**src/rtl/cbsc_pkg.sv**
```systemverilog
// cbsc_pkg: shared types and defaults for the CBSC partial-sum accumulator
package cbsc_pkg;
  typedef enum logic [1:0] {IDLE, PRIME, RUN, DONE} state_t;
  localparam int CBSC_DATA_W = 7;
  localparam int CBSC_WIN_LEN = 128;
endpackage

```
**src/rtl/cbsc_psum_acc_if.sv**
```systemverilog
// cbsc_psum_acc_if: MAC sample input and valid/ready result bundle
interface cbsc_psum_acc_if import cbsc_pkg::*; #(
  parameter int DATA_W = CBSC_DATA_W,
  parameter int ACC_W = 10
);
  logic start;
  logic [DATA_W-1:0] q_in;
  logic out_ready;
  logic mac_rst;
  logic busy;
  logic [ACC_W-1:0] acc_out;
  logic acc_valid;
  logic acc_sat;
  modport master(output start, q_in, out_ready, input mac_rst, busy, acc_out, acc_valid, acc_sat);
  modport slave(input start, q_in, out_ready, output mac_rst, busy, acc_out, acc_valid, acc_sat);
endinterface

```
**src/rtl/cbsc_win_timer.sv**
```systemverilog
// cbsc_win_timer: window cycle counter with registered terminal-count flag
module cbsc_win_timer #(
  parameter int WIN_LEN = 128,
  parameter int CW = $clog2(WIN_LEN)
) (
  input  logic clk,
  input  logic rst,
  input  logic clr,
  input  logic en,
  output logic tc
);
  logic [CW-1:0] win_cnt;
  // count up while enabled, stopping at the terminal value so it never wraps
  always_ff @(posedge clk) begin
    if (rst || clr) begin
      win_cnt <= '0;
      tc <= 1'b0;
    end else if (en && !tc) begin
      win_cnt <= win_cnt + 1'b1;
      tc <= win_cnt == CW'(WIN_LEN - 2);
    end
  end
endmodule

```
**src/rtl/cbsc_psum_acc.sv**
```systemverilog
// cbsc_psum_acc: windowed MAC sampling with saturating accumulation and valid/ready result
module cbsc_psum_acc import cbsc_pkg::*; #(
  parameter int DATA_W = CBSC_DATA_W,
  parameter int WIN_LEN = CBSC_WIN_LEN,
  parameter int NUM_WIN = 4,
  parameter int ACC_W = 10
) (
  input logic clk,
  input logic rst,
  cbsc_psum_acc_if.slave bus
);
  localparam int IW = NUM_WIN > 1 ? $clog2(NUM_WIN) : 1;
  state_t state, next;
  logic tc, take, term, last;
  logic [IW-1:0] win_idx;
  logic [DATA_W-1:0] q;
  logic [ACC_W-1:0] acc;
  logic [ACC_W:0] sum;
  logic sat, mac_rst, busy, valid, mac_rst_d, busy_d, valid_d;
  cbsc_win_timer #(.WIN_LEN(WIN_LEN)) u_timer (
    .clk(clk),
    .rst(rst),
    .clr(state != RUN),
    .en(state == RUN),
    .tc(tc)
  );
  assign q = bus.q_in;
  assign take = bus.start && (state == IDLE || (state == DONE && bus.out_ready));
  assign term = state == RUN && tc;
  assign last = win_idx == IW'(NUM_WIN - 1);
  assign sum = {1'b0, acc} + (ACC_W + 1)'(q);
  // next-state decode
  always_comb begin
    next = state;
    case (state)
      IDLE: next = take ? PRIME : IDLE;
      PRIME: next = RUN;
      RUN: next = term ? (last ? DONE : PRIME) : RUN;
      DONE: next = take ? PRIME : bus.out_ready ? IDLE : DONE;
      default: next = IDLE;
    endcase
  end
  // outputs decoded from the next state so they can be registered alongside it
  always_comb begin
    mac_rst_d = next != RUN;
    busy_d = next == PRIME || next == RUN;
    valid_d = next == DONE;
  end
  // state, registered outputs, window index and saturating accumulator
  always_ff @(posedge clk) begin
    if (rst) begin
      state <= IDLE;
      mac_rst <= 1'b1;
      busy <= 1'b0;
      valid <= 1'b0;
      win_idx <= '0;
      acc <= '0;
      sat <= 1'b0;
    end else begin
      state <= next;
      mac_rst <= mac_rst_d;
      busy <= busy_d;
      valid <= valid_d;
      if (take) begin
        win_idx <= '0;
        acc <= '0;
        sat <= 1'b0;
      end else if (term) begin
        win_idx <= last ? win_idx : win_idx + 1'b1;
        acc <= sum[ACC_W] ? '1 : sum[ACC_W-1:0];
        sat <= sat | sum[ACC_W];
      end
    end
  end
  assign bus.mac_rst = mac_rst;
  assign bus.busy = busy;
  assign bus.acc_valid = valid;
  assign bus.acc_out = acc;
  assign bus.acc_sat = sat;
endmodule
```
**src/flat_wrapper.sv**
```systemverilog
// flat-port wrapper written by rule: the top's interface ports become plain ports
module cbsc_psum_acc_flat import cbsc_pkg::*;
#(
  parameter int DATA_W = CBSC_DATA_W,
  parameter int WIN_LEN = CBSC_WIN_LEN,
  parameter int NUM_WIN = 4,
  parameter int ACC_W = 10
)
  (clk, rst, bus_start, bus_q_in, bus_out_ready, bus_mac_rst, bus_busy, bus_acc_out, bus_acc_valid, bus_acc_sat);
  cbsc_psum_acc_if #(.DATA_W(DATA_W), .ACC_W(ACC_W)) bus_i ();
  input logic clk;
  input logic rst;
  input wire logic [$bits(bus_i.start)-1:0] bus_start;
  input wire logic [$bits(bus_i.q_in)-1:0] bus_q_in;
  input wire logic [$bits(bus_i.out_ready)-1:0] bus_out_ready;
  output wire logic [$bits(bus_i.mac_rst)-1:0] bus_mac_rst;
  output wire logic [$bits(bus_i.busy)-1:0] bus_busy;
  output wire logic [$bits(bus_i.acc_out)-1:0] bus_acc_out;
  output wire logic [$bits(bus_i.acc_valid)-1:0] bus_acc_valid;
  output wire logic [$bits(bus_i.acc_sat)-1:0] bus_acc_sat;
  assign bus_i.start = bus_start;
  assign bus_i.q_in = bus_q_in;
  assign bus_i.out_ready = bus_out_ready;
  assign bus_mac_rst = bus_i.mac_rst;
  assign bus_busy = bus_i.busy;
  assign bus_acc_out = bus_i.acc_out;
  assign bus_acc_valid = bus_i.acc_valid;
  assign bus_acc_sat = bus_i.acc_sat;
  cbsc_psum_acc #(.DATA_W(DATA_W), .WIN_LEN(WIN_LEN), .NUM_WIN(NUM_WIN), .ACC_W(ACC_W)) u_core (.clk(clk), .rst(rst), .bus(bus_i));
endmodule
```
**config.mk**
```make
export PLATFORM = asap7
export DESIGN_NAME = cbsc_psum_acc_flat
export DESIGN_NICKNAME = d
export VERILOG_FILES = /design/src/rtl/cbsc_pkg.sv /design/src/rtl/cbsc_psum_acc_if.sv /design/src/rtl/cbsc_win_timer.sv /design/src/rtl/cbsc_psum_acc.sv /design/src/flat_wrapper.sv
export SDC_FILE = /design/constraint.sdc
export NUM_CORES = 1
export LEC_CHECK = 0
export BUFFER_PORTS_ARGS = -buffer_cell BUFx2_ASAP7_75t_R
export CAP_MARGIN = 15
export CORE_ASPECT_RATIO = 0.7
export CORE_UTILIZATION = 60
export CORNER = TC
export CTS_CLUSTER_DIAMETER = 5
export DETAILED_ROUTE_END_ITERATION = 6
export HOLD_SLACK_MARGIN = 6.0
export PLACE_DENSITY = 0.95
export SETUP_SLACK_MARGIN = 2.0
export SYNTH_ARGS = -nofsm -noshare
export SYNTH_HDL_FRONTEND = slang
export SYNTH_SLANG_ARGS = --single-unit
```
**constraint.sdc**
```tcl
# times in ps, capacitances in fF
create_clock -name clk -period 640 [get_ports clk]
set_input_delay 32 -clock clk [delete_from_list [all_inputs] [get_ports clk]]
set_output_delay 32 -clock clk [all_outputs]
set_load 0.5 [all_outputs]
```
==> results of run 1 <==
## logic make-up after synthesis
kind of cell / after synthesis / synth area share, %
xor+xnor: 11 / 7.87
simple gates: 61 / 24.4
compound gates: 46 / 24.1
buf+inv: 34 / 7.99
flops: 26 / 33.5
fa+ha+maj: 3 / 2.13
## cells in the mapped netlist (all sizes together)
cell | number | area, um^2
OA21 | 13 | 1.33
OA211 | 8 | 0.933
OR2 | 5 | 0.437
DFFHQN | 26 | 7.58
OR4 | 7 | 0.714
XNOR2 | 7 | 1.14
AND2 | 14 | 1.22
AOI211 | 1 | 0.175
AOI221 | 1 | 0.204
OR3 | 12 | 1.05
NOR2 | 3 | 0.262
INV | 29 | 1.36
NAND2 | 9 | 0.787
MAJ | 2 | 0.277
AO21 | 7 | 0.612
OA221 | 1 | 0.233
AND3 | 10 | 0.875
AOI21 | 4 | 0.467
AO221 | 4 | 0.627
XOR2 | 4 | 0.642
BUF | 5 | 0.452
OAI21 | 5 | 0.583
AOI22 | 2 | 0.292
FA | 1 | 0.204
NAND3 | 1 | 0.160
## final cells by class
class	count	area [um^2]	share of cell area (%)
Multi-Input combinational cell	121	13.2	52.1
Tap cell	36	1.05	4.14
Inverter	29	1.36	5.34
Sequential cell	26	7.58	29.9
Clock buffer	4	0.335	1.32
Timing Repair Buffer	25	1.82	7.18
## tightest hold or removal path, stage by stage
cell,delay (ps)
BUFx2,13
BUFx2,20
NOR2x1,13
## worst paths after layout
| check | startpoint | endpoint | cells past startpoint |
|---|---|---|---|
| worst min register to register | u_core.u_timer.tc | u_core.u_timer.tc | 1 |
| worst max register to register | u_core.bus.acc_out[0] | u_core.bus.acc_out[3] | 10 |
| worst max-delay path | u_core.bus.acc_out[0] | u_core.bus.acc_out[3] | 10 |
| worst min-delay path | rst | u_core.state[1] | 3 |
## power by group through the flow
stage | Clock (mW) | Sequential (mW) | Combinational, mW
2_1_floorplan | 0 | 0.0524 | 0.00968
3_3_place_gp | 0 | 0.0529 | 0.0121
3_5_place_dp | 0 | 0.0529 | 0.0123
4_1_cts | 0.0221 | 0.0506 | 0.0124
5_1_grt | 0.0231 | 0.0507 | 0.0131
6_report | 0.0224 | 0.0506 | 0.0125
## layout by cell type (no fill, tap or decap), drive strengths merged, types with 7 or more instances in the layout
cell / Yosys / layout
INV: 29 / 29
AND3: 10 / 10
OR3: 12 / 12
AO21: 7 / 7
OR4: 7 / 7
DFFHQN: 26 / 26
AND2: 14 / 14
OA211: 8 / 8
NAND2: 9 / 9
OA21: 13 / 13
BUF: 5 / 29
XNOR2: 7 / 7
## stage by stage
stage | setup slack (ps) | util [%] | std cells
2_1_floorplan | 295 | - | 181
3_3_place_gp | 284 | 70.5 | 236
3_5_place_dp | 277 | 70.5 | 236
4_1_cts | 273 | 71.6 | 241
5_1_grt | 260 | 71.6 | 241
6_report | 274 | 71.6 | 241
## flip-flops by register name, indices dropped and copies added (netlist names)
register                flops
u_core.win_idx              2
u_core.state                2
u_core.bus.acc_valid        1
u_core.bus.mac_rst          1
u_core.bus.acc_sat          1
u_core.bus.acc_out         10
u_core.bus.busy             1
u_core.u_timer.tc           1
u_core.u_timer.win_cnt      7
## routing by layer
metal / part of all wire, % / vias up / GRT usage (%)
M1: - / 661 / -
M2: 40 / 867 / 16.9
M3: 46 / 96 / 15.2
M4: 9.0 / 18 / 2.20
M5: 3.6 / 0 / 2.26
M6: 0 / 0 / 0
M7: 0 / - / 0
## timing repair
action / 4_1_cts / 5_1_grt
setup buffers: 0 / 0
hold buffers: 1 / 0
endpoints found under the hold margin: 1 / 0
==> flow_summary.yaml, run 1 <==
power_and_ir_drop:
  p_comb_share_pct: 14.6
  seqPwrFrac_pct: 59.2
  p_leak_nw: 24.1
  intPower_mw: 0.0636
  swShare_pct: 25.6
  vdd_drop_max_uv: 1130
  cellPowerDensity_nw_per_um2: 3370
  clockPowerShare_pct: 26.2
  power.total_mw: 0.0855
  p_sw_mw: 0.0219
cells_and_area:
  diodes: 0
  nFillCells: 177
  drive_above_1_share_pct: 42.9
  area_delta_synth_final_pct: 12.2
  final_nets: 218
  design_area_um2: 25.4
sta:
  maxSlewViolCount: 0
  fin_crit_ps: 366
  maxSlewHeadroom_pct: 71.3
  timing.final.hold_violations: 0
  skew_ps: 5.60
  holdWs_ps: 5.89
  fin_setup_tns_ps: 0
  finalSetupViolCount: 0
  rsz0062_at_grt: "false"
  fin_crit_sh_pct: 57.2
  max_freq_mhz: 2730
  worst_pin_slew_ps: 91.9
place:
  io_buffers: 24
  hpwl_um: 312
  dpl_cell_area_um2: 25.0
  gp_congestion: 0.520
die:
  ios: 25
  die_x_um: 9.34
  core_area_um2: 35.4
  num_rows: 18
  start_util_pct: 63.8
  die_y_um: 7.14
  die_area_um2: 66.6
grt:
  track_usage_pct: 7.51
  grt_max_degree: 15
  grt_pass1_wl_um: 658
  grt_pass1_vias: 1589
  overflow: 0
critical_path:
  crit_family: "compound AO/OA/AOI/OAI gates"
  cp.required_ps: 695
  crit_buf_inv: 1
  path_class: "reg2reg"
  cp_max_fo: 7
  critPathArrivalTime_ps: 421
  crit_path_top_delay_cell: "DFFHQNx1"
  start_kind: "flop"
  crit_path_cell_trace: "INVx1 -> NAND2x1 -> FAx1 -> OR2x2 -> AO221x2 -> AO221x1 -> AOI22x1 -> OAI21x1 -> OR3x1 -> OA211x2"
  reg2reg_setup_slack_ps: 274
  cp-end-kind: "flop"
  critical-path-max-stage-delay_ps: 65
status:
  outcome: "complete, no violations"
flow_run:
  cap_viol_max_count: 0
synthesis:
  synth_area_um2: 22.6
  syn_nets: 193
  yosys_register_bits: 26
  syn_inst: 181
  ys_seq_area_share_pct: 33.5
  syn_area_per_cell_um2: 0.125
  synth_cell_types: 32
  ys_warn_count: 1
clock_tree:
  cts_root_buf: "BUFx2"
  cts_tree: "done"
  ctsResizeCount: 0
  cts_sinks: 26
  cts-buffers-inserted: 3
  clock_latency_ps: 52
  cts_max_level: 1
  clockBufferDepth: 2
  clkTransAtPathRegs_ps: 46
route:
  viasPerCell: 6.81
  first_pass_iters: 3
  via_count: 1642
  drtAntennaViolNets: 0
  wl_per_cell_um: 1.61
  m3_length_um: 180
  drt_iter0_drc: 66
  routed_wl_um: 388
  wl_m2_um: 157
  drc: 0
  dr_wl_m4_um: 35
hold_path:
  worst_hold_path_type: "in2reg"
Note: power is estimated with default switching activity, not from simulation.
==> inputs of run 2 (changes only) <==
--- a/config.mk
+++ b/config.mk
@@ -5,15 +5,16 @@
 export SDC_FILE = /design/constraint.sdc
 export NUM_CORES = 1
 export LEC_CHECK = 0
+export ABC_AREA = 1
 export BUFFER_PORTS_ARGS = -buffer_cell BUFx2_ASAP7_75t_R
 export CAP_MARGIN = 15
 export CORE_ASPECT_RATIO = 0.7
-export CORE_UTILIZATION = 60
+export CORE_UTILIZATION = 57
 export CORNER = TC
 export CTS_CLUSTER_DIAMETER = 5
 export DETAILED_ROUTE_END_ITERATION = 6
 export HOLD_SLACK_MARGIN = 6.0
-export PLACE_DENSITY = 0.95
+export PLACE_DENSITY = 0.92
 export SETUP_SLACK_MARGIN = 2.0
 export SYNTH_ARGS = -nofsm -noshare
 export SYNTH_HDL_FRONTEND = slang
==> constraint.sdc (replaced) <==
# times in ps, capacitances in fF
create_clock -name clk -period 340 [get_ports clk]
set_input_delay 17 -clock clk [delete_from_list [all_inputs] [get_ports clk]]
set_output_delay 17 -clock clk [all_outputs]
set_load 0.5 [all_outputs]
==> flow_summary.yaml, run 2 <==
critical_path:
  path_class: "reg2reg"
  critical-path-max-stage-delay_ps: 74
  ff2ff_path_depth: 8
  crit_buf_inv: 3
  cp-end-kind: "flop"
  cp_max_fo: 13
  cp.required_ps: 395
  critPathArrivalTime_ps: 336
  crit_path_cell_trace: "INVx2 -> AND3x1 -> INVx4 -> AO21x1 -> INVx1 -> NOR2x1 -> AND2x4 -> AO22x2"
  reg2reg_setup_slack_ps: 58
  crit_family: "simple AND/OR/NAND/NOR gates"
  crit_path_top_delay_cell: "DFFHQNx1"
  start_kind: "flop"
  startpoint: "u_core.state[1]"
  rr_endpoint: "u_core.bus.busy"
  r2r-start: "u_core.state[1]"
cells_and_area:
  seqCellArea_um2: 7.58
  final_nets: 238
  multi_input_area_um2: 13.5
  area_delta_synth_final_pct: 12.5
  layout_commonest_cell: "INVx1"
  drive_above_1_share_pct: 34.2
  largest_register_ffs: 10
  instances_no_fill: 263
  layout_common_cells: "INVx1 (34), BUFx2 (28), DFFHQNx1 (26)"
  diodes: 0
  nFillCells: 192
sta:
  fin_crit_sh_pct: 82.8
  finalSetupViolCount: 0
  maxSlewHeadroom_pct: 63.6
  fin_setup_tns_ps: 0
  fin_crit_ps: 282
  rsz0062_at_grt: "false"
  timing.final.hold_violations: 0
  max_freq_mhz: 3550
  worst_pin_slew_ps: 116
  maxSlewViolCount: 0
  skew_ps: 6.55
grt:
  overflow: 0
  track_usage_pct: 6.31
  grt_pass1_vias: 1388
  grt_max_degree: 16
  grt_pass1_wl_um: 566
clock_tree:
  cts_sinks: 26
  cts-buffers-inserted: 3
  clockBufferDepth: 2
  clock_latency_ps: 54
  cts_tree: "done"
  cts_root_buf: "BUFx2"
  postCtsSetupBuffers: 0
  cts_max_level: 1
  clkTransAtPathRegs_ps: 49
route:
  routed_wl_um: 338
  drtAntennaViolNets: 0
  wl_per_cell_um: 1.29
  via_count: 1530
  drt_iter0_drc: 19
  viasPerCell: 5.82
  first_pass_iters: 2
  drc: 0
die:
  die_area_um2: 71.3
  start_util_pct: 60.2
  core_area_um2: 39.1
  num_rows: 19
  ios: 25
  die_x_um: 9.67
  die_y_um: 7.37
hold_path:
  worst_hold_path_type: "in2reg"
  holdPathEnd: "u_core.state[1]"
  min_path_cells: 4
  hp-start: "rst"
place:
  io_buffers: 24
  gp_congestion: 0.502
  hpwl_um: 285
  place_inst: 258
synthesis:
  synth_cell_types: 30
  synth_flop_cell: "DFFHQNx1"
  syn_inst: 199
  yosys-top-cells-count: "INVx1 (34), DFFHQNx1 (26), NAND2x1 (19)"
  yosys-top-cells-area: "DFFHQNx1 (32%), AOI21x1 (7.9%), NAND2x1 (7.1%), INVx1 (6.3%), NOR2x1 (6.3%)"
  yosys.area.top_type_share_pct: 32.3
  async_reset_ff_share_pct: 0
  ys_seq_area_share_pct: 32.3
  syn_area_per_cell_um2: 0.118
  syn_nets: 211
  synth_top_cell_by_area: "DFFHQNx1"
  synth_area_um2: 23.5
  ys_warn_count: 1
  yosys_register_bits: 26
  synth.most_common_cell: "INVx1"
status:
  outcome: "complete, no violations"
power_and_ir_drop:
  cellPowerDensity_nw_per_um2: 5760
  p_leak_nw: 23.8
  vdd_drop_max_uv: 2230
flow_run:
  cap_viol_max_count: 0
## run 2: area by class of cell
cell class                 instances  area share (%)
clock inverter                     1           0.276
clock buffer                       3           0.827
timing repair buffer              25            6.89
sequential                        26            28.7
inverter                          45            8.22
multi-input combinational        125            50.9
tap                               38            4.19
## run 2: worst max path at each step
stage	end	cells past startpoint
finish	u_core.bus.busy	8
global route	u_core.bus.busy	8
CTS	u_core.bus.busy	8
detailed placement	u_core.bus.busy	8
global placement	u_core.bus.busy	8
floorplan	u_core.u_timer.win_cnt[6]	7
## run 2: power breakdown
group | internal, mW | switching, mW | total [mW]
clock | 0.0105 | 0.0287 | 0.0392
sequential | 0.0918 | 0.00109 | 0.0929
combinational | 0.00894 | 0.0111 | 0.0200
## run 2: kinds of logic after synthesis
family,Yosys count,share of synthesized area (%)
flops,26,32.3
compound gates,47,21.4
buf+inv,48,10.5
xor+xnor,11,7.63
simple gates,66,27.4
fa+ha+maj,1,0.868
## run 2: routing by layer
layer	vias to the layer above	routed length (um)	global-route usage [%]
M4	20	36	2.48
M2	770	155	15.8
M7	-	0	0
M3	79	134	10.7
M5	0	12	2.04
M1	661	-	-
M6	0	0	0
## run 2: through the flow
| step | setup WS [ps] | hold WS [ps] | power (mW) | util (%) | cell area, um^2 |
|---|---|---|---|---|---|
| 2_1_floorplan | 94.4 | 34.9 | 0.112 | - | 23.5 |
| 4_1_cts | 59.3 | 6.71 | 0.152 | 67.7 | 26.4 |
| 3_5_place_dp | 65.3 | 53.1 | 0.117 | 66.7 | 26.1 |
| 6_report | 58.3 | 6.63 | 0.152 | 67.7 | 26.4 |
| 3_3_place_gp | 71.4 | 52.4 | 0.117 | 66.7 | 26.1 |
| 5_1_grt | 50.6 | 6.55 | 0.155 | 67.7 | 26.4 |
## run 2: timing repair
action	4_1_cts	5_1_grt
hold buffers	1	0
resized for setup	0	0
hold endpoints to repair	3	0
## run 2: tightest hold or removal path, stage by stage
cell and delay (ps):
BUFx2 14, BUFx2 18, INVx1 11, AND2x4 22
==> inputs of run 3 (changes only) <==
--- a/config.mk
+++ b/config.mk
@@ -5,16 +5,16 @@
 export SDC_FILE = /design/constraint.sdc
 export NUM_CORES = 1
 export LEC_CHECK = 0
-export ABC_AREA = 1
+export ABC_AREA = 0
 export BUFFER_PORTS_ARGS = -buffer_cell BUFx2_ASAP7_75t_R
 export CAP_MARGIN = 15
 export CORE_ASPECT_RATIO = 0.7
-export CORE_UTILIZATION = 57
+export CORE_UTILIZATION = 52
 export CORNER = TC
 export CTS_CLUSTER_DIAMETER = 5
 export DETAILED_ROUTE_END_ITERATION = 6
 export HOLD_SLACK_MARGIN = 6.0
-export PLACE_DENSITY = 0.92
+export PLACE_DENSITY = 0.89
 export SETUP_SLACK_MARGIN = 2.0
 export SYNTH_ARGS = -nofsm -noshare
 export SYNTH_HDL_FRONTEND = slang
==> constraint.sdc (replaced) <==
# times in ps, capacitances in fF
create_clock -name clk -period 230 [get_ports clk]
set_input_delay 11.5 -clock clk [delete_from_list [all_inputs] [get_ports clk]]
set_output_delay 11.5 -clock clk [all_outputs]
set_load 0.5 [all_outputs]
==> flow_summary.yaml, run 3 (synthesis gave the netlist of run 1 again) <==
cells_and_area:
  layout_common_cells: "BUFx3 (49), BUFx2 (30), DFFHQNx1 (25)"
  layout_commonest_cell: "BUFx3"
  drive_above_1_share_pct: 55.8
  diodes: 0
  largest_register_ffs: 10
  final_nets: 271
  seqCellArea_um2: 7.60
  multi_input_area_um2: 13.2
  area_delta_synth_final_pct: 33.6
  design_area_um2: 30.2
  nFillCells: 210
hold_path:
  worst_hold_path_type: "in2reg"
sta:
  max_freq_mhz: 2980
  worst_pin_slew_ps: 58.1
  maxSlewViolCount: 0
  timing.final.hold_violations: 0
  setup_ws_ps: -105
  fin_crit_ps: 335
  maxSlewHeadroom_pct: 81.8
  finalSetupViolCount: 16
  rsz0062_at_grt: "true"
  fin_crit_sh_pct: 146
  skew_ps: 7.81
route:
  routed_wl_um: 432
  dr_wl_m4_um: 42
  wl_m2_um: 178
  drtAntennaViolNets: 0
  drt_iter0_drc: 35
  viasPerCell: 6.17
  wl_per_cell_um: 1.45
  m3_length_um: 198
  via_count: 1839
  drc: 0
  first_pass_iters: 3
place:
  dp_slack_ps: -107
  io_buffers: 24
  dpl_cell_area_um2: 28.9
  hpwl_um: 345
  gp_congestion: 0.549
grt:
  grt_pass1_vias: 1706
  track_usage_pct: 7.38
  grt_pass1_wl_um: 726
  overflow: 0
  grt_max_degree: 16
clock_tree:
  cts_sinks: 26
  clockBufferDepth: 2
  clkTransAtPathRegs_ps: 48
  cts-buffers-inserted: 3
  cts_tree: "done"
  clock_latency_ps: 53
  cts_root_buf: "BUFx2"
  cts_max_level: 1
die:
  start_util_pct: 53.5
  die_area_um2: 74.3
  ios: 25
  core_area_um2: 42.3
  num_rows: 20
  die_y_um: 7.52
  die_x_um: 9.88
critical_path:
  crit_path_cell_trace: "INVx2 -> NAND2x1 -> FAx1 -> AND2x2 -> AO221x2 -> AO221x1 -> AOI22x1 -> OAI21x1 -> OR3x1 -> OA211x2"
  crit_family: "compound AO/OA/AOI/OAI gates"
  path_class: "reg2reg"
  critPathArrivalTime_ps: 392
  critical-path-max-stage-delay_ps: 65
  cp.required_ps: 287
  crit_path_top_delay_cell: "DFFHQNx1"
  crit_buf_inv: 1
  cp_max_fo: 6
  cp-end-kind: "flop"
  start_kind: "flop"
status:
  outcome: "finished, violations left"
  violations: "negative setup slack"
power_and_ir_drop:
  cellPowerDensity_nw_per_um2: 8090
  p_leak_nw: 33.9
  vdd_drop_max_uv: 3610
flow_run:
  cap_viol_max_count: 0
==> run 3: worst reg2reg max path, stage delays in order (launching register included) <==
cell      delay, ps
DFFHQNx1         65
INVx2            12
NAND2x1          16
FAx1             26
AND2x2           31
AO221x2          35
AO221x1          33
AOI22x1          27
OAI21x1          27
OR3x1            34
OA211x2          35
==> run 3: path summary, 6_finish.rpt <==
| path | start | slack (ps) | cells after the start | end |
|---|---|---|---|---|
| setup / recovery | u_core.bus.acc_out[0] | -105 | 10 | u_core.bus.acc_out[3] |
| hold / removal | bus_start | 12 | 4 | u_core.bus.acc_sat |
| setup reg to reg | u_core.bus.acc_out[0] | -105 | 10 | u_core.bus.acc_out[3] |
| hold reg to reg | u_core.bus.acc_sat | 65 | 2 | u_core.bus.acc_sat |
==> run 3: per-stage QoR <==
stage	hold slack, ps	instances	util (%)	setup TNS (ps)	power [mW]
after floorplan	10.3	181	-	-1077	0.173
after global placement	34.3	283	68.4	-1015	0.188
after detailed placement	34.8	283	68.4	-1095	0.188
after CTS	9.98	295	70.7	-1087	0.243
after global routing	10.4	298	71.4	-1236	0.252
final	12.1	298	71.4	-1107	0.244
==> run 3: timing repair <==
item,CTS,global route
endpoints found under the setup margin,16,19
pin swaps,5,4
hold buffers,3,0
setup buffers,5,3
endpoints found under the hold margin,5,0
resized for setup,1,1
==> run 3: final cells by class <==
class / instances / share of cell area, %
Inverter: 29 / 4.58
Tap cell: 40 / 3.86
Timing Repair Buffer: 78 / 21.7
Multi-Input combinational cell: 121 / 43.8
Sequential cell: 26 / 25.1
Clock buffer: 3 / 0.724
Clock inverter: 1 / 0.241
==> run 3: power by group <==
part,total [mW],switching [mW],internal [mW]
Combinational,0.0468,0.0207,0.0261
Sequential,0.140,0.00221,0.138
Clock,0.0571,0.0416,0.0155
==> run 3: routing by layer <==
layer  GRT usage, %  up-vias  part of all wire (%)
M7                0        -                     0
M6                0        0                     0
M5             1.72        0                   2.8
M4             2.28       13                   9.7
M3             14.2       97                    46
M2             17.8      962                    41
M1                -      767                     -
